The PDK used here is IHP SG13G2 with a modified .lib file: the timing, capacitance and power values were changed, while the .lef, .gds and wire RC files are unchanged. All results below are for the modified .lib, and differ from what the original PDK gives.

**src/rtl/fifo_rd_pack_pkg.sv**
```systemverilog
// Shared definitions for the FIFO read-side byte packer: default geometry,
// accumulator state encoding and counter-width helpers.
package fifo_rd_pack_pkg;

  // Default byte-lane width and lanes per packed output word.
  localparam int DEF_DSIZE = 8;
  localparam int DEF_RATIO = 4;

  // Width of the lane counter for the default geometry.
  localparam int DEF_CNT_W = $clog2(DEF_RATIO);

  // Width of the transferred-word counter.
  localparam int WCNT_W = 16;

  // Accumulator state encoding.
  localparam logic [1:0] ST_EMPTY      = 2'd0;
  localparam logic [1:0] ST_FILL       = 2'd1;
  localparam logic [1:0] ST_FLUSH_WAIT = 2'd2;

  // Lane counter width for an arbitrary ratio; never narrower than one bit.
  function automatic int cnt_width(input int ratio);
    return (ratio < 2) ? 1 : $clog2(ratio);
  endfunction

  // The accumulator state is fully implied by the pending flag and the
  // lane count, so it is decoded rather than stored separately.
  function automatic logic [1:0] acc_state(input logic pend, input logic cnt_zero);
    if (pend) begin
      return ST_FLUSH_WAIT;
    end else if (cnt_zero) begin
      return ST_EMPTY;
    end else begin
      return ST_FILL;
    end
  endfunction

endpackage

```
**src/rtl/fifo_rd_pack_out_reg.sv**
```systemverilog
// Output holding register for the packer: one word with lane mask, held
// stable until the downstream accepts it, plus a free-running transfer count.
module pack_out_reg
  import fifo_rd_pack_pkg::*;
#(
  parameter int W = 32,
  parameter int K = 4
) (
  input  logic              clk,
  input  logic              rst_n,
  input  logic              load,
  input  logic [W-1:0]      load_data,
  input  logic [K-1:0]      load_keep,
  input  logic              out_ready,
  output logic [W-1:0]      out_data,
  output logic [K-1:0]      out_keep,
  output logic              out_valid,
  output logic              out_free,
  output logic [WCNT_W-1:0] word_cnt
);

  logic [W-1:0]      data_reg;
  logic [K-1:0]      keep_reg;
  logic              valid_reg;
  logic [WCNT_W-1:0] wcnt_reg;
  logic              xfer;

  assign xfer      = valid_reg & out_ready;
  // The slot can take a new word if it is empty or being emptied this edge.
  assign out_free  = !valid_reg | out_ready;

  assign out_data  = data_reg;
  assign out_keep  = keep_reg;
  assign out_valid = valid_reg;
  assign word_cnt  = wcnt_reg;

  // Load wins over transfer so back-to-back words flow without a bubble;
  // otherwise a transfer empties the slot and clears the stale word.
  always_ff @(posedge clk or negedge rst_n) begin
    if (!rst_n) begin
      data_reg  <= '0;
      keep_reg  <= '0;
      valid_reg <= 1'b0;
    end else if (load) begin
      data_reg  <= load_data;
      keep_reg  <= load_keep;
      valid_reg <= 1'b1;
    end else if (xfer) begin
      data_reg  <= '0;
      keep_reg  <= '0;
      valid_reg <= 1'b0;
    end
  end

  // Count every accepted word, full or partial; wraps naturally.
  always_ff @(posedge clk or negedge rst_n) begin
    if (!rst_n) begin
      wcnt_reg <= '0;
    end else if (xfer) begin
      wcnt_reg <= wcnt_reg + 1'b1;
    end
  end

endmodule

```
**src/rtl/fifo_rd_pack.sv**
```systemverilog
// Async-FIFO read-side packer: pops DSIZE-bit bytes and assembles them into
// RATIO-lane words, with an optional flush that emits a partially filled word.
module fifo_rd_pack
  import fifo_rd_pack_pkg::*;
#(
  parameter int DSIZE = DEF_DSIZE,
  parameter int RATIO = DEF_RATIO
) (
  input  logic                   rd_clk,
  input  logic                   rd_rst_n,
  input  logic [DSIZE-1:0]       rd_data,
  input  logic                   rd_empty,
  output logic                   rd_en,
  input  logic                   flush,
  output logic [DSIZE*RATIO-1:0] out_data,
  output logic [RATIO-1:0]       out_keep,
  output logic                   out_valid,
  input  logic                   out_ready,
  output logic [WCNT_W-1:0]      word_cnt
);

  localparam int CW = cnt_width(RATIO);
  localparam int WW = DSIZE * RATIO;
  localparam logic [CW-1:0] LAST = CW'(RATIO - 1);

  // Accumulator state. Lanes at or above cnt_reg are always zero, so a
  // partial word needs no extra masking.
  logic [WW-1:0] acc_reg;
  logic [CW-1:0] cnt_reg;
  logic          pend_reg;
  logic          armed_reg;

  logic [1:0]       state;
  logic             last;
  logic             pop;
  logic             full;
  logic             part_req;
  logic             load;
  logic             out_free;
  logic [CW:0]      fill_w;
  logic [WW-1:0]    word_w;
  logic [RATIO-1:0] part_keep;
  logic [RATIO-1:0] load_keep;

  assign state = acc_state(pend_reg, cnt_reg == '0);
  assign last  = (cnt_reg == LAST);

  // Pop whenever a byte is available, no partial emit is waiting, and the
  // byte either fits in the accumulator or completes a word that the output
  // slot can take this edge. armed_reg holds pops off for the first cycle
  // after reset release. Deliberately independent of rd_data and flush.
  assign pop   = armed_reg & !rd_empty & (state != ST_FLUSH_WAIT) & (!last | out_free);
  assign rd_en = pop;

  // Completing pop: the full word goes straight to the output register and
  // swallows any coincident flush.
  assign full = pop & last;

  // Lanes filled once this edge's pop (if any) is counted.
  assign fill_w = {1'b0, cnt_reg} + {{CW{1'b0}}, pop};

  // A partial emit is wanted for a fresh flush with something to emit, or
  // for a flush still waiting on the output slot.
  assign part_req = !full & (pend_reg | (flush & (fill_w != '0)));

  assign load      = full | (part_req & out_free);
  assign load_keep = full ? {RATIO{1'b1}} : part_keep;

  // Per-lane view of the word as it stands after this edge's pop.
  for (genvar gi = 0; gi < RATIO; gi++) begin : g_lane
    logic wr_sel;
    assign wr_sel = pop & (cnt_reg == CW'(gi));
    assign word_w[gi*DSIZE +: DSIZE] = wr_sel ? rd_data : acc_reg[gi*DSIZE +: DSIZE];
    assign part_keep[gi] = ((CW+1)'(gi) < fill_w);
  end

  // Accumulator: clear on any emit, otherwise absorb the popped byte and
  // latch a flush that could not be emitted yet.
  always_ff @(posedge rd_clk or negedge rd_rst_n) begin
    if (!rd_rst_n) begin
      acc_reg  <= '0;
      cnt_reg  <= '0;
      pend_reg <= 1'b0;
    end else if (load) begin
      acc_reg  <= '0;
      cnt_reg  <= '0;
      pend_reg <= 1'b0;
    end else begin
      acc_reg  <= word_w;
      cnt_reg  <= fill_w[CW-1:0];
      pend_reg <= part_req;
    end
  end

  // Arms the pop logic one edge after reset release.
  always_ff @(posedge rd_clk or negedge rd_rst_n) begin
    if (!rd_rst_n) begin
      armed_reg <= 1'b0;
    end else begin
      armed_reg <= 1'b1;
    end
  end

  pack_out_reg #(
    .W(WW),
    .K(RATIO)
  ) u_out (
    .clk      (rd_clk),
    .rst_n    (rd_rst_n),
    .load     (load),
    .load_data(word_w),
    .load_keep(load_keep),
    .out_ready(out_ready),
    .out_data (out_data),
    .out_keep (out_keep),
    .out_valid(out_valid),
    .out_free (out_free),
    .word_cnt (word_cnt)
  );

endmodule
```
**config.mk**
```make
export PLATFORM = ihp-sg13g2
export DESIGN_NAME = fifo_rd_pack
export DESIGN_NICKNAME = d
export VERILOG_FILES = /design/src/rtl/fifo_rd_pack_pkg.sv /design/src/rtl/fifo_rd_pack_out_reg.sv /design/src/rtl/fifo_rd_pack.sv
export SDC_FILE = /design/constraint.sdc
export NUM_CORES = 1
export LEC_CHECK = 0
export BUFFER_PORTS_ARGS = -buffer_cell sg13g2_buf_2
export CAP_MARGIN = 20
export CORE_UTILIZATION = 45
export CTS_CLUSTER_DIAMETER = 100
export CTS_CLUSTER_SIZE = 4
export DETAILED_ROUTE_END_ITERATION = 6
export GPL_ROUTABILITY_DRIVEN = 0
export HOLD_SLACK_MARGIN = 0.08
export LIB_FILES = /design/modified/sg13g2_stdcell_typ_1p20V_25C.lib
export MAX_ROUTING_LAYER = Metal4
export PLACE_DENSITY = 0.7
export SYNTH_ARGS = -nofsm -noshare
export SYNTH_HDL_FRONTEND = slang
export SYNTH_SLANG_ARGS = --single-unit
```
**constraint.sdc**
```tcl
create_clock -name rd_clk -period 0.95 [get_ports rd_clk]
set_input_delay 0.19 -clock rd_clk [delete_from_list [all_inputs] [get_ports rd_clk]]
set_output_delay 0.19 -clock rd_clk [all_outputs]
set_load 0.01 [all_outputs]
```
**ihp-sg13g2_excerpts/config.mk**
```make
# From ihp-sg13g2/config.mk (excerpt)
# A value set with ?= is a default, which the design's own settings replace.
export DONT_USE_CELLS += \
sg13g2_lgcp_1 \
sg13g2_sighold \
sg13g2_slgcp_1 \
sg13g2_dfrbp_2
export MIN_ROUTING_LAYER    ?= Metal2
export MAX_ROUTING_LAYER    ?= Metal5
```
**ihp-sg13g2_excerpts/tech.lef**
```lef
# From ihp-sg13g2/lef/sg13g2_tech.lef (excerpt)
LAYER Metal2
  TYPE ROUTING ;
  DIRECTION VERTICAL ;
  PITCH 0.48 ;
  WIDTH 0.20 ;
END Metal2
LAYER Metal3
  TYPE ROUTING ;
  DIRECTION HORIZONTAL ;
  PITCH 0.42 ;
  WIDTH 0.20 ;
END Metal3
LAYER Metal4
  TYPE ROUTING ;
  DIRECTION VERTICAL ;
  PITCH 0.48 ;
  WIDTH 0.20 ;
END Metal4
LAYER Metal5
  TYPE ROUTING ;
  DIRECTION HORIZONTAL ;
  PITCH 0.42 ;
  WIDTH 0.20 ;
END Metal5
# From ihp-sg13g2/lef/sg13g2_stdcell.lef (excerpt)
SITE CoreSite
  CLASS CORE ;
  SIZE 0.48 BY 3.78 ;
END CoreSite
```
**ihp-sg13g2_excerpts/setRC.tcl**
```tcl
# From ihp-sg13g2/setRC.tcl (excerpt)
# Resistance in kohm and capacitance in pF, per um of wire. Final timing uses extracted values instead.
set_layer_rc -layer Metal2 -resistance 2.53519E-03 -capacitance 1.69121E-04
set_layer_rc -layer Metal3 -resistance 1.54329E-03 -capacitance 1.82832E-04
set_layer_rc -layer Metal4 -resistance 6.31424E-04 -capacitance 1.66454E-04
set_layer_rc -layer Metal5 -resistance 6.84051E-04 -capacitance 8.57431E-05
set_wire_rc -signal -resistance 2.07259E-03 -capacitance 1.73072E-04
set_wire_rc -clock -resistance 2.48603E-03 -capacitance 1.44812E-04
```
**ihp-sg13g2_excerpts/modified/cells.lib**
```liberty
/* modified .lib: these are not the original PDK's values */
/* Excerpt of the modified library that the flow read. Cells: for some kinds of gate, the type with
   the most instances after synthesis of the first run. Some cells of the worst setup path after
   synthesis of the first run are included. Delay tables are given for some arcs of that path, cut
   to the rows and columns near its slews and loads. Of an arc's conditions, only those that set its
   delay on the path are kept. Further tables are examples, with their first few index points only.
   Other cells, attributes and tables are omitted. */
/* /design/modified/sg13g2_stdcell_typ_1p20V_25C.lib (modified) */
library (sg13g2_stdcell_typ_1p20V_25C) {
  delay_model : table_lookup;
  capacitive_load_unit (1,pf);
  leakage_power_unit : "1pW";
  time_unit : "1ns";
  voltage_unit : "1V";
  input_threshold_pct_fall : 50;
  input_threshold_pct_rise : 50;
  nom_voltage : 1.2;
  output_threshold_pct_fall : 50;
  output_threshold_pct_rise : 50;
  slew_lower_threshold_pct_fall : 20;
  slew_lower_threshold_pct_rise : 20;
  slew_upper_threshold_pct_fall : 80;
  slew_upper_threshold_pct_rise : 80;
  power_lut_template (POWER_7x7ds1) {
    variable_1 : input_transition_time;
    variable_2 : total_output_net_capacitance;
  }
  lu_table_template (TIMING_DELAY_7x7ds1) {
    variable_1 : input_net_transition;
    variable_2 : total_output_net_capacitance;
  }
  power_lut_template (passive_POWER_7x1ds1) {
    variable_1 : input_transition_time;
  }
  cell (sg13g2_a21oi_1) {
    area : 9.072;
    cell_leakage_power : 41.2117;
    pin (Y) {
      direction : "output";
      function : "!((A1*A2)+B1)";
      timing () {
        related_pin : "A1";
        timing_sense : negative_unate;
        timing_type : combinational;
        cell_rise (TIMING_DELAY_7x7ds1) {
          index_1 ("0.0186, 0.0966");
          index_2 ("0.001, 0.0234, 0.039");
          values ( \
            "0.0314298, 0.119731, 0.180053", \
            "0.048674, 0.141479, 0.202085" \
          );
        }
      }
      internal_power () {
        related_pin : "B1";
        rise_power (POWER_7x7ds1) {
          index_1 ("0.0186, 0.0966");
          index_2 ("0.001, 0.0234, 0.039");
          values ( \
            "0.00176382, 0.00211574, 0.00208328", \
            "0.00171707, 0.00192001, 0.00195778" \
          );
        }
      }
    }
    pin (A1) {
      direction : "input";
      capacitance : 0.00298378;
      rise_capacitance : 0.00295606;
      fall_capacitance : 0.0030115;
    }
    pin (A2) {
      direction : "input";
      capacitance : 0.003019;
      rise_capacitance : 0.00306486;
      fall_capacitance : 0.00297313;
    }
    pin (B1) {
      direction : "input";
      capacitance : 0.00284951;
      rise_capacitance : 0.00291931;
      fall_capacitance : 0.00277971;
    }
  }
  cell (sg13g2_and2_1) {
    area : 9.072;
    cell_leakage_power : 50.9157;
    pin (X) {
      direction : "output";
      function : "(A*B)";
    }
    pin (A) {
      direction : "input";
      capacitance : 0.00251713;
      rise_capacitance : 0.00251893;
      fall_capacitance : 0.00251533;
    }
    pin (B) {
      direction : "input";
      capacitance : 0.00251076;
      rise_capacitance : 0.0025636;
      fall_capacitance : 0.00245791;
    }
  }
  cell (sg13g2_and4_1) {
    area : 14.5152;
    pin (X) {
      direction : "output";
      function : "(A*B*C*D)";
      timing () {
        related_pin : "C";
        timing_sense : positive_unate;
        timing_type : combinational;
        cell_rise (TIMING_DELAY_7x7ds1) {
          index_1 ("0.0186, 0.0966, 0.174");
          index_2 ("0.001, 0.0234");
          values ( \
            "0.141104, 0.227648", \
            "0.170544, 0.257389", \
            "0.192983, 0.281022" \
          );
        }
      }
    }
    pin (A) {
      direction : "input";
      capacitance : 0.00234607;
      rise_capacitance : 0.00233284;
      fall_capacitance : 0.00235931;
    }
    pin (B) {
      direction : "input";
      capacitance : 0.00247083;
      rise_capacitance : 0.00250496;
      fall_capacitance : 0.0024367;
    }
    pin (C) {
      direction : "input";
      capacitance : 0.00246628;
      rise_capacitance : 0.00250962;
      fall_capacitance : 0.00242294;
    }
    pin (D) {
      direction : "input";
      capacitance : 0.00247416;
      rise_capacitance : 0.00252685;
      fall_capacitance : 0.00242146;
    }
  }
  cell (sg13g2_buf_8) {
    area : 23.5872;
    cell_leakage_power : 471.029;
    pin (X) {
      direction : "output";
      function : "A";
      timing () {
        related_pin : "A";
        timing_sense : positive_unate;
        timing_type : combinational;
        cell_rise (TIMING_DELAY_7x7ds1) {
          index_1 ("0.0186, 0.0966, 0.174");
          index_2 ("0.001, 0.1872");
          values ( \
            "0.0575465, 0.132572", \
            "0.0964889, 0.172726", \
            "0.121824, 0.200084" \
          );
        }
      }
    }
    pin (A) {
      direction : "input";
      capacitance : 0.00685262;
      rise_capacitance : 0.00696708;
      fall_capacitance : 0.00673818;
    }
  }
  cell (sg13g2_dfrbpq_1) {
    area : 48.9888;
    cell_leakage_power : 193.996;
    pin (Q) {
      direction : "output";
      function : "IQ";
      timing () {
        related_pin : "CLK";
        timing_sense : non_unate;
        timing_type : rising_edge;
        cell_rise (TIMING_DELAY_7x7ds1) {
          index_1 ("0.0186, 0.0966");
          index_2 ("0.001, 0.0234");
          values ( \
            "0.0953503, 0.135149", \
            "0.118269, 0.158418" \
          );
        }
      }
    }
    pin (CLK) {
      direction : "input";
      capacitance : 0.00268659;
      rise_capacitance : 0.00288027;
      fall_capacitance : 0.00246063;
      internal_power () {
        rise_power (passive_POWER_7x1ds1) {
          index_1 ("0.0186, 0.0966, 0.174");
          values ( \
            "0.0086165, 0.00831519, 0.00833578" \
          );
        }
      }
    }
    pin (D) {
      direction : "input";
      capacitance : 0.00137703;
      rise_capacitance : 0.00136724;
      fall_capacitance : 0.00138683;
    }
    pin (RESET_B) {
      direction : "input";
      capacitance : 0.00493406;
      rise_capacitance : 0.00494369;
      fall_capacitance : 0.00492603;
    }
    ff (IQ,IQN) {
      clear : "RESET_B'";
      clocked_on : "CLK";
      next_state : "D";
    }
  }
  cell (sg13g2_inv_1) {
    area : 5.4432;
    cell_leakage_power : 23.3112;
    pin (Y) {
      direction : "output";
      function : "!(A)";
      timing () {
        related_pin : "A";
        timing_sense : negative_unate;
        timing_type : combinational;
        cell_rise (TIMING_DELAY_7x7ds1) {
          index_1 ("0.0186, 0.0966");
          index_2 ("0.001, 0.0234");
          values ( \
            "0.0176856, 0.0730113", \
            "0.0342567, 0.109546" \
          );
        }
      }
    }
    pin (A) {
      direction : "input";
      capacitance : 0.00232263;
      rise_capacitance : 0.00236455;
      fall_capacitance : 0.00228073;
    }
  }
  cell (sg13g2_mux2_1) {
    area : 18.144;
    cell_leakage_power : 120.706;
    pin (X) {
      direction : "output";
      function : "(!S*A0)+(S*A1)";
      timing () {
        related_pin : "A0";
        timing_sense : positive_unate;
        timing_type : combinational;
        cell_rise (TIMING_DELAY_7x7ds1) {
          index_1 ("0.0186, 0.0966, 0.174");
          index_2 ("0.001, 0.0234, 0.039");
          values ( \
            "0.0715415, 0.135491, 0.175688", \
            "0.103701, 0.167952, 0.208236", \
            "0.125585, 0.190644, 0.231058" \
          );
        }
      }
    }
    pin (A0) {
      direction : "input";
      capacitance : 0.00308641;
      rise_capacitance : 0.00313354;
      fall_capacitance : 0.00303927;
    }
    pin (A1) {
      direction : "input";
      capacitance : 0.00320192;
      rise_capacitance : 0.00324886;
      fall_capacitance : 0.00315498;
    }
    pin (S) {
      direction : "input";
      capacitance : 0.00560584;
      rise_capacitance : 0.00565721;
      fall_capacitance : 0.00555447;
    }
  }
  cell (sg13g2_nand2_2) {
    area : 10.8864;
    cell_leakage_power : 88.3273;
    pin (Y) {
      direction : "output";
      function : "!(A*B)";
    }
    pin (A) {
      direction : "input";
      capacitance : 0.00603895;
      rise_capacitance : 0.00613896;
      fall_capacitance : 0.00593895;
    }
    pin (B) {
      direction : "input";
      capacitance : 0.00617018;
      rise_capacitance : 0.00642849;
      fall_capacitance : 0.00591187;
    }
  }
  cell (sg13g2_nand3_1) {
    area : 9.072;
    pin (Y) {
      direction : "output";
      function : "!(A*B*C)";
      timing () {
        related_pin : "C";
        timing_sense : negative_unate;
        timing_type : combinational;
        cell_fall (TIMING_DELAY_7x7ds1) {
          index_1 ("0.0186, 0.0966");
          index_2 ("0.001, 0.0234");
          values ( \
            "0.052579, 0.177112", \
            "0.0762615, 0.205862" \
          );
        }
      }
    }
    pin (A) {
      direction : "input";
      capacitance : 0.00311015;
      rise_capacitance : 0.003149;
      fall_capacitance : 0.0030713;
    }
    pin (B) {
      direction : "input";
      capacitance : 0.00325025;
      rise_capacitance : 0.0033641;
      fall_capacitance : 0.0031364;
    }
    pin (C) {
      direction : "input";
      capacitance : 0.0032175;
      rise_capacitance : 0.00334827;
      fall_capacitance : 0.00308674;
    }
  }
  cell (sg13g2_nand4_1) {
    area : 10.8864;
    pin (Y) {
      direction : "output";
      function : "!(A*B*C*D)";
      timing () {
        related_pin : "D";
        timing_sense : negative_unate;
        timing_type : combinational;
        cell_fall (TIMING_DELAY_7x7ds1) {
          index_1 ("0.0186, 0.0966, 0.174");
          index_2 ("0.001, 0.0234");
          values ( \
            "0.0763198, 0.240019", \
            "0.10009, 0.266786", \
            "0.11638, 0.288361" \
          );
        }
      }
    }
    pin (A) {
      direction : "input";
      capacitance : 0.00310071;
      rise_capacitance : 0.00313467;
      fall_capacitance : 0.00306675;
    }
    pin (B) {
      direction : "input";
      capacitance : 0.00325117;
      rise_capacitance : 0.00335554;
      fall_capacitance : 0.00314679;
    }
    pin (C) {
      direction : "input";
      capacitance : 0.0032714;
      rise_capacitance : 0.00338949;
      fall_capacitance : 0.0031533;
    }
    pin (D) {
      direction : "input";
      capacitance : 0.00323929;
      rise_capacitance : 0.00337097;
      fall_capacitance : 0.00310761;
    }
  }
  cell (sg13g2_nor2_1) {
    area : 7.2576;
    cell_leakage_power : 38.1448;
    pin (Y) {
      direction : "output";
      function : "!(A+B)";
    }
    pin (A) {
      direction : "input";
      capacitance : 0.00301027;
      rise_capacitance : 0.00298206;
      fall_capacitance : 0.00303849;
    }
    pin (B) {
      direction : "input";
      capacitance : 0.00288987;
      rise_capacitance : 0.00296284;
      fall_capacitance : 0.00281689;
    }
  }
  cell (sg13g2_nor3_2) {
    area : 16.3296;
    pin (Y) {
      direction : "output";
      function : "!(A+B+C)";
      timing () {
        related_pin : "B";
        timing_sense : negative_unate;
        timing_type : combinational;
        cell_rise (TIMING_DELAY_7x7ds1) {
          index_1 ("0.0966, 0.174, 0.3294");
          index_2 ("0.001, 0.0468, 0.078");
          values ( \
            "0.0571159, 0.191032, 0.279219", \
            "0.0664352, 0.207792, 0.296147", \
            "0.0779629, 0.239793, 0.33031" \
          );
        }
      }
    }
    pin (A) {
      direction : "input";
      capacitance : 0.00570209;
      rise_capacitance : 0.00563697;
      fall_capacitance : 0.00576722;
    }
    pin (B) {
      direction : "input";
      capacitance : 0.00569428;
      rise_capacitance : 0.00569265;
      fall_capacitance : 0.00569591;
    }
    pin (C) {
      direction : "input";
      capacitance : 0.00551613;
      rise_capacitance : 0.00568572;
      fall_capacitance : 0.00534653;
    }
  }
  cell (sg13g2_o21ai_1) {
    area : 9.072;
    cell_leakage_power : 54.4552;
    pin (Y) {
      direction : "output";
      function : "!((A1+A2)*B1)";
      timing () {
        related_pin : "A1";
        timing_sense : negative_unate;
        timing_type : combinational;
        cell_rise (TIMING_DELAY_7x7ds1) {
          index_1 ("0.0186, 0.0966, 0.174");
          index_2 ("0.001, 0.0234, 0.039");
          values ( \
            "0.0701836, 0.234808, 0.347533", \
            "0.100116, 0.268834, 0.381856", \
            "0.119578, 0.297953, 0.411389" \
          );
        }
      }
      internal_power () {
        related_pin : "B1";
        rise_power (POWER_7x7ds1) {
          index_1 ("0.0186, 0.0966");
          index_2 ("0.001, 0.0234");
          values ( \
            "0.0021922, 0.00285698", \
            "0.00199367, 0.00255146" \
          );
        }
      }
    }
    pin (A1) {
      direction : "input";
      capacitance : 0.00313554;
      rise_capacitance : 0.00322169;
      fall_capacitance : 0.0030494;
    }
    pin (A2) {
      direction : "input";
      capacitance : 0.00310676;
      rise_capacitance : 0.00328061;
      fall_capacitance : 0.0029329;
    }
    pin (B1) {
      direction : "input";
      capacitance : 0.00298496;
      rise_capacitance : 0.00306865;
      fall_capacitance : 0.00290127;
    }
  }
  cell (sg13g2_or2_1) {
    area : 9.072;
    cell_leakage_power : 45.958;
    pin (X) {
      direction : "output";
      function : "(A+B)";
      timing () {
        related_pin : "A";
        timing_sense : positive_unate;
        timing_type : combinational;
        cell_rise (TIMING_DELAY_7x7ds1) {
          index_1 ("0.0186, 0.0966, 0.174");
          index_2 ("0.001, 0.0234, 0.039");
          values ( \
            "0.035511, 0.0770748, 0.104438", \
            "0.0589242, 0.100818, 0.128214", \
            "0.0740231, 0.116464, 0.143835" \
          );
        }
      }
    }
    pin (A) {
      direction : "input";
      capacitance : 0.00214781;
      rise_capacitance : 0.00213959;
      fall_capacitance : 0.00215603;
    }
    pin (B) {
      direction : "input";
      capacitance : 0.00199849;
      rise_capacitance : 0.0020436;
      fall_capacitance : 0.00195338;
    }
  }
  cell (sg13g2_tiehi) {
    area : 7.2576;
    cell_leakage_power : 26.7104;
    pin (L_HI) {
      direction : "output";
      function : "1";
    }
  }
  cell (sg13g2_xnor2_1) {
    area : 14.5152;
    cell_leakage_power : 95.4358;
    pin (Y) {
      direction : "output";
      function : "!(A^B)";
      timing () {
        related_pin : "B";
        timing_sense : positive_unate;
        timing_type : combinational;
        when : "A";
        cell_fall (TIMING_DELAY_7x7ds1) {
          index_1 ("0.0186, 0.0966");
          index_2 ("0.001, 0.0234, 0.039");
          values ( \
            "0.0489191, 0.110969, 0.154232", \
            "0.0706914, 0.134382, 0.177795" \
          );
        }
      }
    }
    pin (A) {
      direction : "input";
      capacitance : 0.00444121;
      rise_capacitance : 0.00446743;
      fall_capacitance : 0.00441499;
    }
    pin (B) {
      direction : "input";
      capacitance : 0.00401976;
      rise_capacitance : 0.00403659;
      fall_capacitance : 0.00400294;
    }
  }
}
```
(results with the modified .lib)
# Yosys cells after proc, flatten, opt, wreduce, memory -nomap -nowiden
# Index checks and enable logic that the tools add are counted.
dict set report op_classes {
  order_cmp 4
  n_mux 16
  addsub 2
  n_bitwise 15
  n_reduce_logical 7
  eq_ne 4
}
# operator n
set op_table {}
lappend op_table {{$mux W32} 3}
lappend op_table {{$mux W8} 4}
lappend op_table {{$add A16 B1 Y16 const B} 1}
lappend op_table {{$mux W4} 3}
lappend op_table {{$and A1 B1 Y1} 11}
lappend op_table {{$lt A1 B3 Y1 const A} 2}
lappend op_table {{$lt A2 B3 Y1 const A} 2}
lappend op_table {{$eq A2 B2 Y1 const B} 2}
lappend op_table {{$logic_not A1 Y1} 4}
lappend op_table {{$mux W1} 4}
lappend op_table {{$mux W2} 2}
lappend op_table {{$or A1 B1 Y1} 4}
lappend op_table {{$add A2 B1 Y3} 1}
lappend op_table {{$reduce_bool A3 Y1} 1}
lappend op_table {{$eq A2 B1 Y1 const B} 1}
lappend op_table {{$logic_not A2 Y1} 1}
lappend op_table {{$ne A2 B2 Y1 const B} 1}
lappend op_table {{$reduce_bool A2 Y1} 1}
dict set report word_totals {
  inputBits 13
  ff_bits 89
  output_inout_bits 54
  wordCells 56
}

# Logic depth before layout (Yosys ltp)
# Gate-level depths: netlist of the first run.
dict set report depth {
  word_depth 14
  depth_mapped 8
  ltp_nobuf 5
}

# Modules after synthesis
# A second synthesis of the first run with hierarchy kept.
dict set report hier_totals {
  hier_cells 321
  hier_area_um2 6940.5
}
# module n_inst seq_area_each_um2 area_each_um2 cells_per_inst
set modules_own_cells {}
lappend modules_own_cells {pack_out_reg 1 2596.4 3710.9 175}
lappend modules_own_cells {fifo_rd_pack 1 1763.6 3229.6 146}

# Worst setup path after synthesis of the first run
# OpenSTA, ideal clock, no wires.
dict set report synth_timing {
  path_kind {in2reg}
  startpoint {in out_ready}
  endpoint {reg u_out.wcnt_reg[15], in the netlist u_out.word_cnt[15]}
  setup_ns 0.072
  arrival_ns 0.842
  setup_slack_ns 0.036
  stages 5
  required_time_ns 0.878
  path_buffers 0
  cell_sequence {nand4_1 nor3_2 and4_1 nand3_1 xnor2_1}
}
dict set report synth_via {
  elab_chain_len 1
}
# item line_no
set synth_lines {}
lappend synth_lines {{from (decl)} fifo_rd_pack.sv:18} ;# input logic out_ready,
lappend synth_lines {{$and A1 B1 Y1} fifo_rd_pack_out_reg.sv:28} ;# assign xfer = valid_reg & out_ready;
lappend synth_lines {{to (signal assigned)} fifo_rd_pack_out_reg.sv:60} ;# wcnt_reg <= wcnt_reg + 1'b1;
lappend synth_lines {{to (decl)} fifo_rd_pack_out_reg.sv:25} ;# logic [WCNT_W-1:0] wcnt_reg;
# Every way passes these cells.
# A chain may end at the register's enable or synchronous reset.

# Worst setup path in the final report of the first run
dict set report layout_timing {
  startpoint {reg cnt_reg[0]}
  endpoint {reg u_out.data_reg[9], in the netlist u_out.out_data[9]}
}
dict set report layout_via {
  elab_chain_len 14
  word_cells_on_any_way 23
  cone_classes {add/sub: 1; eq/ne: 3; mux: 4; bitwise: 10; reduce/logical: 5}
}
# item line_no
set layout_lines {}
lappend layout_lines {{from (decl)} fifo_rd_pack.sv:29} ;# logic [CW-1:0] cnt_reg;
lappend layout_lines {{from (signal assigned)} fifo_rd_pack.sv:90} ;# cnt_reg <= fill_w[CW-1:0];
lappend layout_lines {{$logic_not A2 Y1} fifo_rd_pack.sv:45} ;# assign state = acc_state(pend_reg, cnt_reg == '0);
lappend layout_lines {{$mux W1} fifo_rd_pack_pkg.sv:30} ;# end else if (cnt_zero) begin
lappend layout_lines {{$mux W2} fifo_rd_pack_pkg.sv:28} ;# if (pend) begin
lappend layout_lines {{$ne A2 B2 Y1} fifo_rd_pack.sv:52} ;# assign pop = armed_reg & !rd_empty & (state != ST_FLUSH_WAIT) & (!last | out_free);
lappend layout_lines {{$and A1 B1 Y1 (2 in a row)} fifo_rd_pack.sv:52}
lappend layout_lines {{$add A2 B1 Y3} fifo_rd_pack.sv:60} ;# assign fill_w = {1'b0, cnt_reg} + {{CW{1'b0}}, pop};
lappend layout_lines {{$reduce_bool A3 Y1} fifo_rd_pack.sv:64} ;# assign part_req = !full & (pend_reg | (flush & (fill_w != '0)));
lappend layout_lines {{$and A1 B1 Y1} fifo_rd_pack.sv:64}
lappend layout_lines {{$or A1 B1 Y1} fifo_rd_pack.sv:64}
lappend layout_lines {{$and A1 B1 Y1} fifo_rd_pack.sv:64}
lappend layout_lines {{$and A1 B1 Y1} fifo_rd_pack.sv:66} ;# assign load = full | (part_req & out_free);
lappend layout_lines {{$or A1 B1 Y1} fifo_rd_pack.sv:66}
lappend layout_lines {{$mux W32 or $reduce_bool A2 Y1 (tied branches)} --}
lappend layout_lines {{to (signal assigned)} fifo_rd_pack_out_reg.sv:45} ;# data_reg <= load_data;
lappend layout_lines {{to (decl)} fifo_rd_pack_out_reg.sv:22} ;# logic [W-1:0] data_reg;
# Several ways; a longest one is shown, not always the timed one.

# Use of the excerpt's cells after synthesis of the first run
# cell_type n total_area_um2
set synth_cell_usage {}
lappend synth_cell_usage {dfrbpq_1 89 4360.0}
lappend synth_cell_usage {o21ai_1 37 335.7}
lappend synth_cell_usage {nor2_1 37 268.5}
lappend synth_cell_usage {a21oi_1 32 290.3}
lappend synth_cell_usage {nand2_2 25 272.2}
lappend synth_cell_usage {xnor2_1 14 203.2}
lappend synth_cell_usage {inv_1 9 49.0}
lappend synth_cell_usage {buf_8 6 141.5}
lappend synth_cell_usage {and2_1 6 54.4}
lappend synth_cell_usage {nand3_1 6 54.4}
lappend synth_cell_usage {mux2_1 4 72.6}
lappend synth_cell_usage {nand4_1 4 43.5}
lappend synth_cell_usage {and4_1 3 43.5}
lappend synth_cell_usage {nor3_2 2 32.7}
lappend synth_cell_usage {or2_1 2 18.1}
lappend synth_cell_usage {tiehi 1 7.3}
lappend synth_cell_usage {{other types (13)} 69 767.3}
lappend synth_cell_usage {total 346 7014.3}

# Worst setup path after synthesis of the first run, arc by arc
# OpenSTA, ideal clock, no wires.
dict set report synth_launch {
  path_kind {in2reg}
  port_arrival_ns 0.1900
}
# cell_type arc edge_in_out input_transition_ns fanout load_pF cell_delay_ns out_arrival_ns
set synth_path_arcs {}
lappend synth_path_arcs {nand4_1 {D to Y} {rise to fall} 0.0000 3 0.0127 0.1560 0.3460}
lappend synth_path_arcs {nor3_2 {B to Y} {fall to rise} 0.1616 7 0.0232 0.1330 0.4790}
lappend synth_path_arcs {and4_1 {C to X} {rise to rise} 0.1207 3 0.0108 0.2157 0.6947}
lappend synth_path_arcs {nand3_1 {C to Y} {rise to fall} 0.0720 1 0.0040 0.0859 0.7807}
lappend synth_path_arcs {xnor2_1 {B to Y} {fall to fall} 0.0589 1 0.0014 0.0612 0.8419}
dict set report synth_capture {
  arrival_ns 0.8419
  required_time_ns 0.8778
  setup_slack_ns 0.0359
}

(results with the modified .lib)
==> results_dict.tcl, run 1 <==
set metrics [dict create \
    fin_skew_ns 0.00542 \
    max_cap_violations 0 \
    core_mm2 0.0150 \
    status "complete, but fails checks" \
    grt_antenna_before_repair 0 \
    dp_hpwl_um 9830 \
    clock_latency_ns 0.32 \
    die_w_um 160 \
    ys_seq_elements 89 \
    dr.first_iter.drc_count 122 \
    die_y_um 160 \
    finalPower_mw 8.93 \
    setup_viol_count_final 35 \
    finalHoldViolCount 0 \
    drv_fanout 1 \
    seq_area_mm2 0.00437 \
    grt_max_degree 17 \
    final_cell_area_mm2 0.00898 \
    tns_ns -1.37 \
    numClockSinks 89 \
    dr.pass1.iters 4 \
    syn-num-nets 359 \
    final_common_cell "buf_2" \
    max_slew_margin_pct 89.8 \
    avgSynthCellArea_um2 20.3 \
    drt_wl_total_um 13100 \
    clock_power_share_pct 21.9 \
    p_sw_share_pct 25.2 \
    rows 32 \
    tightest_slew_ns 0.256 \
    final-instance-count-excl-fill 513 \
    syn_inst 346 \
    worstSetupPathType "reg -> reg" \
    synth.distinct_cells 29 \
    drive_gt1_share_pct 34.9 \
    syn-cell-area_mm2 0.00701 \
    overflow 0 \
    layout.cells.most_common_list "buf_2 (90), dfrbpq_1 (86), o21ai_1 (37)" \
    dp_cells 462 \
    grt_pass1_wl_um 20700 \
    pwr-share-seq_pct 54.9 \
    combPwrFrac_pct 23.2 \
    grtUsageTotal_pct 9.88 \
    port_buffers 66 \
    violations "fanout limit, setup timing" \
    tap_cells 0 \
    internal_power_mw 6.68 \
    setup_slack_ns -0.0687 \
    cts_buffers 17 \
    fillerInstances 778 \
    synthToLayoutAreaGrowth_pct 28.1 \
    wire_per_inst_um 25.5 \
    multi_input_area_mm2 0.00227 \
    critPathMaxFanout 6 \
    synth.top_cell.area_share_pct 62.2 \
    p_leak_nw 212 \
    fin_util_pct 59.7 \
    io_pins 67 \
    die_area_mm2 0.0256 \
    vias_per_cell 5.62 \
    p_per_area_mw_per_mm2 994 \
    drc_errors 0 \
    cts_root_buf "buf_4" \
    synth_top_cell_by_area "dfrbpq_1" \
    h-tree-depth 4 \
    synth_area_leaders "dfrbpq_1 (62%), o21ai_1 (4.8%), a21oi_1 (4.1%), nand2_2 (3.9%), nor2b_1 (3.9%)" \
    endpoint_kind "flop" \
    p_switching_mw 2.25 \
    nets 521 \
    drtAntennaViolNets 0 \
    placed_cell_area_mm2 0.00781 \
    ys_seq_area_share_pct 62.2 \
    max_freq_mhz 982 \
    cp.arrival_ns 1.26 \
    cp.required_ns 1.19 \
    synth-warning-count 1 \
    rsz0062_at_grt "yes" \
    period_minus_slack_ns 1.02 \
    yosys_most_used_dff "dfrbpq_1" \
    dr_total_vias 2885 \
    start_kind "flop" \
    cts.reportedPaths.clkPinSlew_ns 0.04 \
    tritoncts "done" \
    start_util_pct 46.6 \
    hp-class "in -> reg" \
    cts.path.max_buffers 2 \
    grt_pass1_vias 3115 \
    antennaDiodeCount 0 \
    slew_viol_final 0 \
    finalCritPeriodShare_pct 107 \
    peakVddDrop_v 0.0229 \
]
[cell usage after synthesis, drive strengths merged, types with 2 or more instances]
library cell  instances
a21oi                32
a22oi                 4
and2                  6
and4                  3
buf                  18
dfrbpq               89
inv                   9
mux2                  4
nand2                39
nand2b                2
nand3                 6
nand4                 4
nor2                 37
nor2b                30
nor3                  2
nor4                  2
o21ai                37
or2                   2
xnor2                14
xor2                  2
[area by class of cell]
cell class                      count  area share [%]
Sequential cell                    89            48.6
Inverter                            9           0.545
Timing Repair Buffer              161            20.0
Clock buffer                       24            5.49
Multi-Input combinational cell    229            25.3
Tie cell                            1          0.0808
[repair_timing]
| item | in CTS | in global routing |
|---|---|---|
| pin swaps | 7 | 37 |
| setup buffers | 5 | 13 |
| hold buffers | 8 | 2 |
| hold endpoints to repair | 20 | 3 |
| resized for setup | 17 | 43 |
| setup endpoints to repair | 28 | 64 |
[power by group through the flow]
| stage | Sequential [mW] | Combinational (mW) | Clock (mW) |
|---|---|---|---|
| CTS | 4.92 | 1.77 | 2.00 |
| global route | 4.96 | 2.30 | 2.15 |
| detailed placement | 4.95 | 1.66 | 0 |
| finish | 4.90 | 2.07 | 1.96 |
| floorplan | 4.97 | 1.14 | 0 |
| global placement | 4.93 | 1.61 | 0 |
[worst max-delay path, stage by stage, from the launching register on]
cell and delay, ns:
dfrbpq_2 0.12, nand3b_1 0.12, a221oi_1 0.18, o21ai_1 0.19, buf_8 0.15, buf_8 0.08
o21ai_1 0.10
[metal layers]
layer,track usage (%),vias to the layer above,share of wire [%],wire length [um]
Metal5,-,-,0,0
Metal4,0,0,1.4,186
Metal3,11.5,31,45,5900
Metal2,17.6,1298,53,6990
Metal1,-,1556,-,-
[cell families (layout without fill, tap and decap cells)]
family	after synthesis	in the layout	synth area share, %
other	1	1	0.103
buffers and inverters	27	194	5.85
AOI/OAI and AO/OA	75	75	9.93
xor gates and xnor gates	16	16	3.31
and+or+nand+nor	134	134	17.6
muxes	4	4	1.03
DFF	89	89	62.2
[final timing paths]
check,start,end,slack (ns),depth (start not counted)
max,cnt_reg[0]$_DFF_PN0_,u_out.out_data[9]$_DFFE_PN0P_,-0.07,6
min,out_ready,u_out.word_cnt[0]$_DFFE_PN0P_,0.12,4
max reg2reg,cnt_reg[0]$_DFF_PN0_,u_out.out_data[9]$_DFFE_PN0P_,-0.07,6
min reg2reg,u_out.word_cnt[15]$_DFFE_PN0P_,u_out.word_cnt[15]$_DFFE_PN0P_,0.17,1
max in group asynchronous,rd_rst_n,u_out.word_cnt[0]$_DFFE_PN0P_,0.16,4
min in group asynchronous,rd_rst_n,u_out.out_data[21]$_DFFE_PN0P_,0.43,2
[per-stage QoR]
stage | worst slack, ns | hold WS, ns
after global placement | -0.129 | 0.160
after CTS | -0.0800 | 0.0804
after detailed placement | -0.220 | 0.162
after floorplan | 0.0359 | 0.169
final | -0.0687 | 0.121
after global routing | -0.133 | 0.120
Note: power is estimated with default switching activity, not from simulation.
==> run 2, diff against run 1 <==
- CTS_BUF_LIST: unset -> sg13g2_buf_16
(results with the modified .lib)
==> results_dict.tcl, run 2 (synthesis results as in run 1) <==
set metrics [dict create \
    status "complete, but fails checks" \
    violations "fanout limit" \
    endpoint_kind "flop" \
    overflow 0 \
    vias_per_cell 5.72 \
    tritoncts "done" \
    worstSetupPathDepth 6 \
    crit_slowest_cell "a221oi_1" \
    hp-class "reg -> reg" \
    grt_antenna_before_repair 0 \
    cpMostUsedCell "o21ai_1" \
    io_pins 67 \
    rows 32 \
    combPwrFrac_pct 20.0 \
    grt_max_degree 17 \
    setup_viol_count_final 0 \
    grt-busiest-layer "Metal2" \
    crit_chain "nand3b_1 > a221oi_1 > o21ai_1 > buf_2 > buf_1 > o21ai_1" \
    grtUsageTotal_pct 9.86 \
    wire_per_inst_um 25.7 \
    use_metal4_pct 0 \
    fin_util_pct 59.2 \
    peakVddDrop_v 0.0259 \
    cp.required_ns 1.07 \
    start_kind "flop" \
    die_area_mm2 0.0256 \
    dp_hpwl_um 9830 \
    finalHoldViolCount 0 \
    fin_skew_ns 0.00566 \
    min_path_cells 1 \
    multi_input_area_mm2 0.00224 \
    p_sw_share_pct 24.5 \
    dr_total_vias 2828 \
    layout.cells.most_common_list "buf_2 (90), dfrbpq_1 (88), nor2_1 (37), o21ai_1 (37), buf_1 (36)" \
    die_y_um 160 \
    ff2ff_path_depth 6 \
    seq_area_mm2 0.00436 \
    die_w_um 160 \
    drt_wl_total_um 12700 \
    port_buffers 66 \
    dr.first_iter.drc_count 109 \
    core_mm2 0.0150 \
    tightest_slew_ns 0.199 \
    tns_ns 0 \
    critPathTopFamily "compound AO/OA/AOI/OAI gates" \
    rsz0062_at_grt "yes" \
    slew_viol_final 0 \
    antennaDiodeCount 0 \
    nets 502 \
    numClockSinks 89 \
    internal_power_mw 7.38 \
    clock_latency_ns 0.20 \
    path_buf_inv 2 \
    grt_pass1_vias 3104 \
    drv_fanout 1 \
    dr.pass1.iters 4 \
    max_freq_mhz 1060 \
    tap_cells 0 \
    cp.arrival_ns 1.07 \
    clock_power_share_pct 29.7 \
    start_util_pct 46.6 \
    p_per_area_mw_per_mm2 1100 \
    gr-usage-metal2_pct 17.5 \
    finalPower_mw 9.78 \
    drtAntennaViolNets 0 \
    critPathMaxFanout 8 \
    max_slew_margin_pct 92.1 \
    fillerInstances 773 \
    cts.reportedPaths.clkPinSlew_ns 0.02 \
    final_common_cell "buf_2" \
    h-tree-depth 4 \
    drive_gt1_share_pct 31.2 \
    cpPeakStageDelay_ns 0.17 \
    p_switching_mw 2.40 \
    max_cap_violations 0 \
    cts_buffers 17 \
    pwr-share-seq_pct 50.3 \
    cts_root_buf "buf_16" \
    worstSetupPathType "reg -> reg" \
    p_leak_nw 215 \
    drc_errors 0 \
    finalCritPeriodShare_pct 99.6 \
    grt_util_metal3_pct 11.6 \
    period_minus_slack_ns 0.946 \
    cts.path.max_buffers 2 \
    grt_pass1_wl_um 20600 \
    synthToLayoutAreaGrowth_pct 27.0 \
]
-- run 2: cell count changes in the layout (fill, tap and decap cells not counted), moves of 2 or more --
cell / delta
dlygate4sd3_1: -10
dfrbpq_1: +2
a21oi_2: -4
buf_4: -14
a21oi_1: +4
dfrbpq_2: -2
inv_1: +7
buf_8: -19
buf_16: +16
-- run 2: worst register-to-register path, stage delays in order, from the launching register on --
cell	delay [ns]
dfrbpq_2	0.12
nand3b_1	0.11
a221oi_1	0.17
o21ai_1	0.13
buf_2	0.16
buf_1	0.10
o21ai_1	0.08
-- run 2: layer usage --
metal	wire length, um	up-vias
Metal5	0	-
Metal4	78	0
Metal3	5790	18
Metal2	6810	1293
Metal1	-	1517
-- run 2: path summary, 6_finish.rpt --
kind	from	to	slack, ns
setup / recovery	cnt_reg[0]$_DFF_PN0_	u_out.out_data[25]$_DFFE_PN0P_	0.004
min in group asynchronous	rd_rst_n	u_out.out_data[21]$_DFFE_PN0P_	0.18
setup reg to reg	cnt_reg[0]$_DFF_PN0_	u_out.out_data[25]$_DFFE_PN0P_	0.004
hold reg to reg	u_out.word_cnt[15]$_DFFE_PN0P_	u_out.word_cnt[15]$_DFFE_PN0P_	0.17
hold / removal	u_out.word_cnt[15]$_DFFE_PN0P_	u_out.word_cnt[15]$_DFFE_PN0P_	0.17
max in group asynchronous	rd_rst_n	u_out.word_cnt[1]$_DFFE_PN0P_	0.41
-- run 2: final cells by class --
type                    count  share of cell area [%]
inverters                   9                   0.550
clock inverters             7                   0.428
multi-input cells         229                    25.2
tie cells                   1                  0.0815
clock buffers              17                    8.66
repair buffers            142                    16.2
flip-flops and latches     89                    49.0
-- run 2: power groups by stage --
stage	sequential, mW	clock, mW	combinational (mW)
floorplan	4.97	0	1.14
global placement	4.93	0	1.61
detailed placement	4.95	0	1.66
CTS	4.93	2.93	1.75
global route	4.98	3.07	2.18
finish	4.92	2.90	1.96
-- run 2: per-stage QoR --
step	area (um2)	hold slack (ns)	worst slack (ns)	cells
after floorplan	7010	0.169	0.0359	346
after global placement	7810	0.160	-0.129	462
after detailed placement	7810	0.162	-0.220	462
after CTS	8710	0.160	-0.00586	487
after global routing	8910	0.164	-0.0667	494
final	8910	0.166	0.00369	494
-- run 2: repair_timing --
item | in CTS | in global routing
resized for setup | 14 | 19
cloned | 0 | 0
pin swaps | 5 | 11
hold buffers | 0 | 0
setup endpoints to repair | 28 | 46
setup buffers | 1 | 7
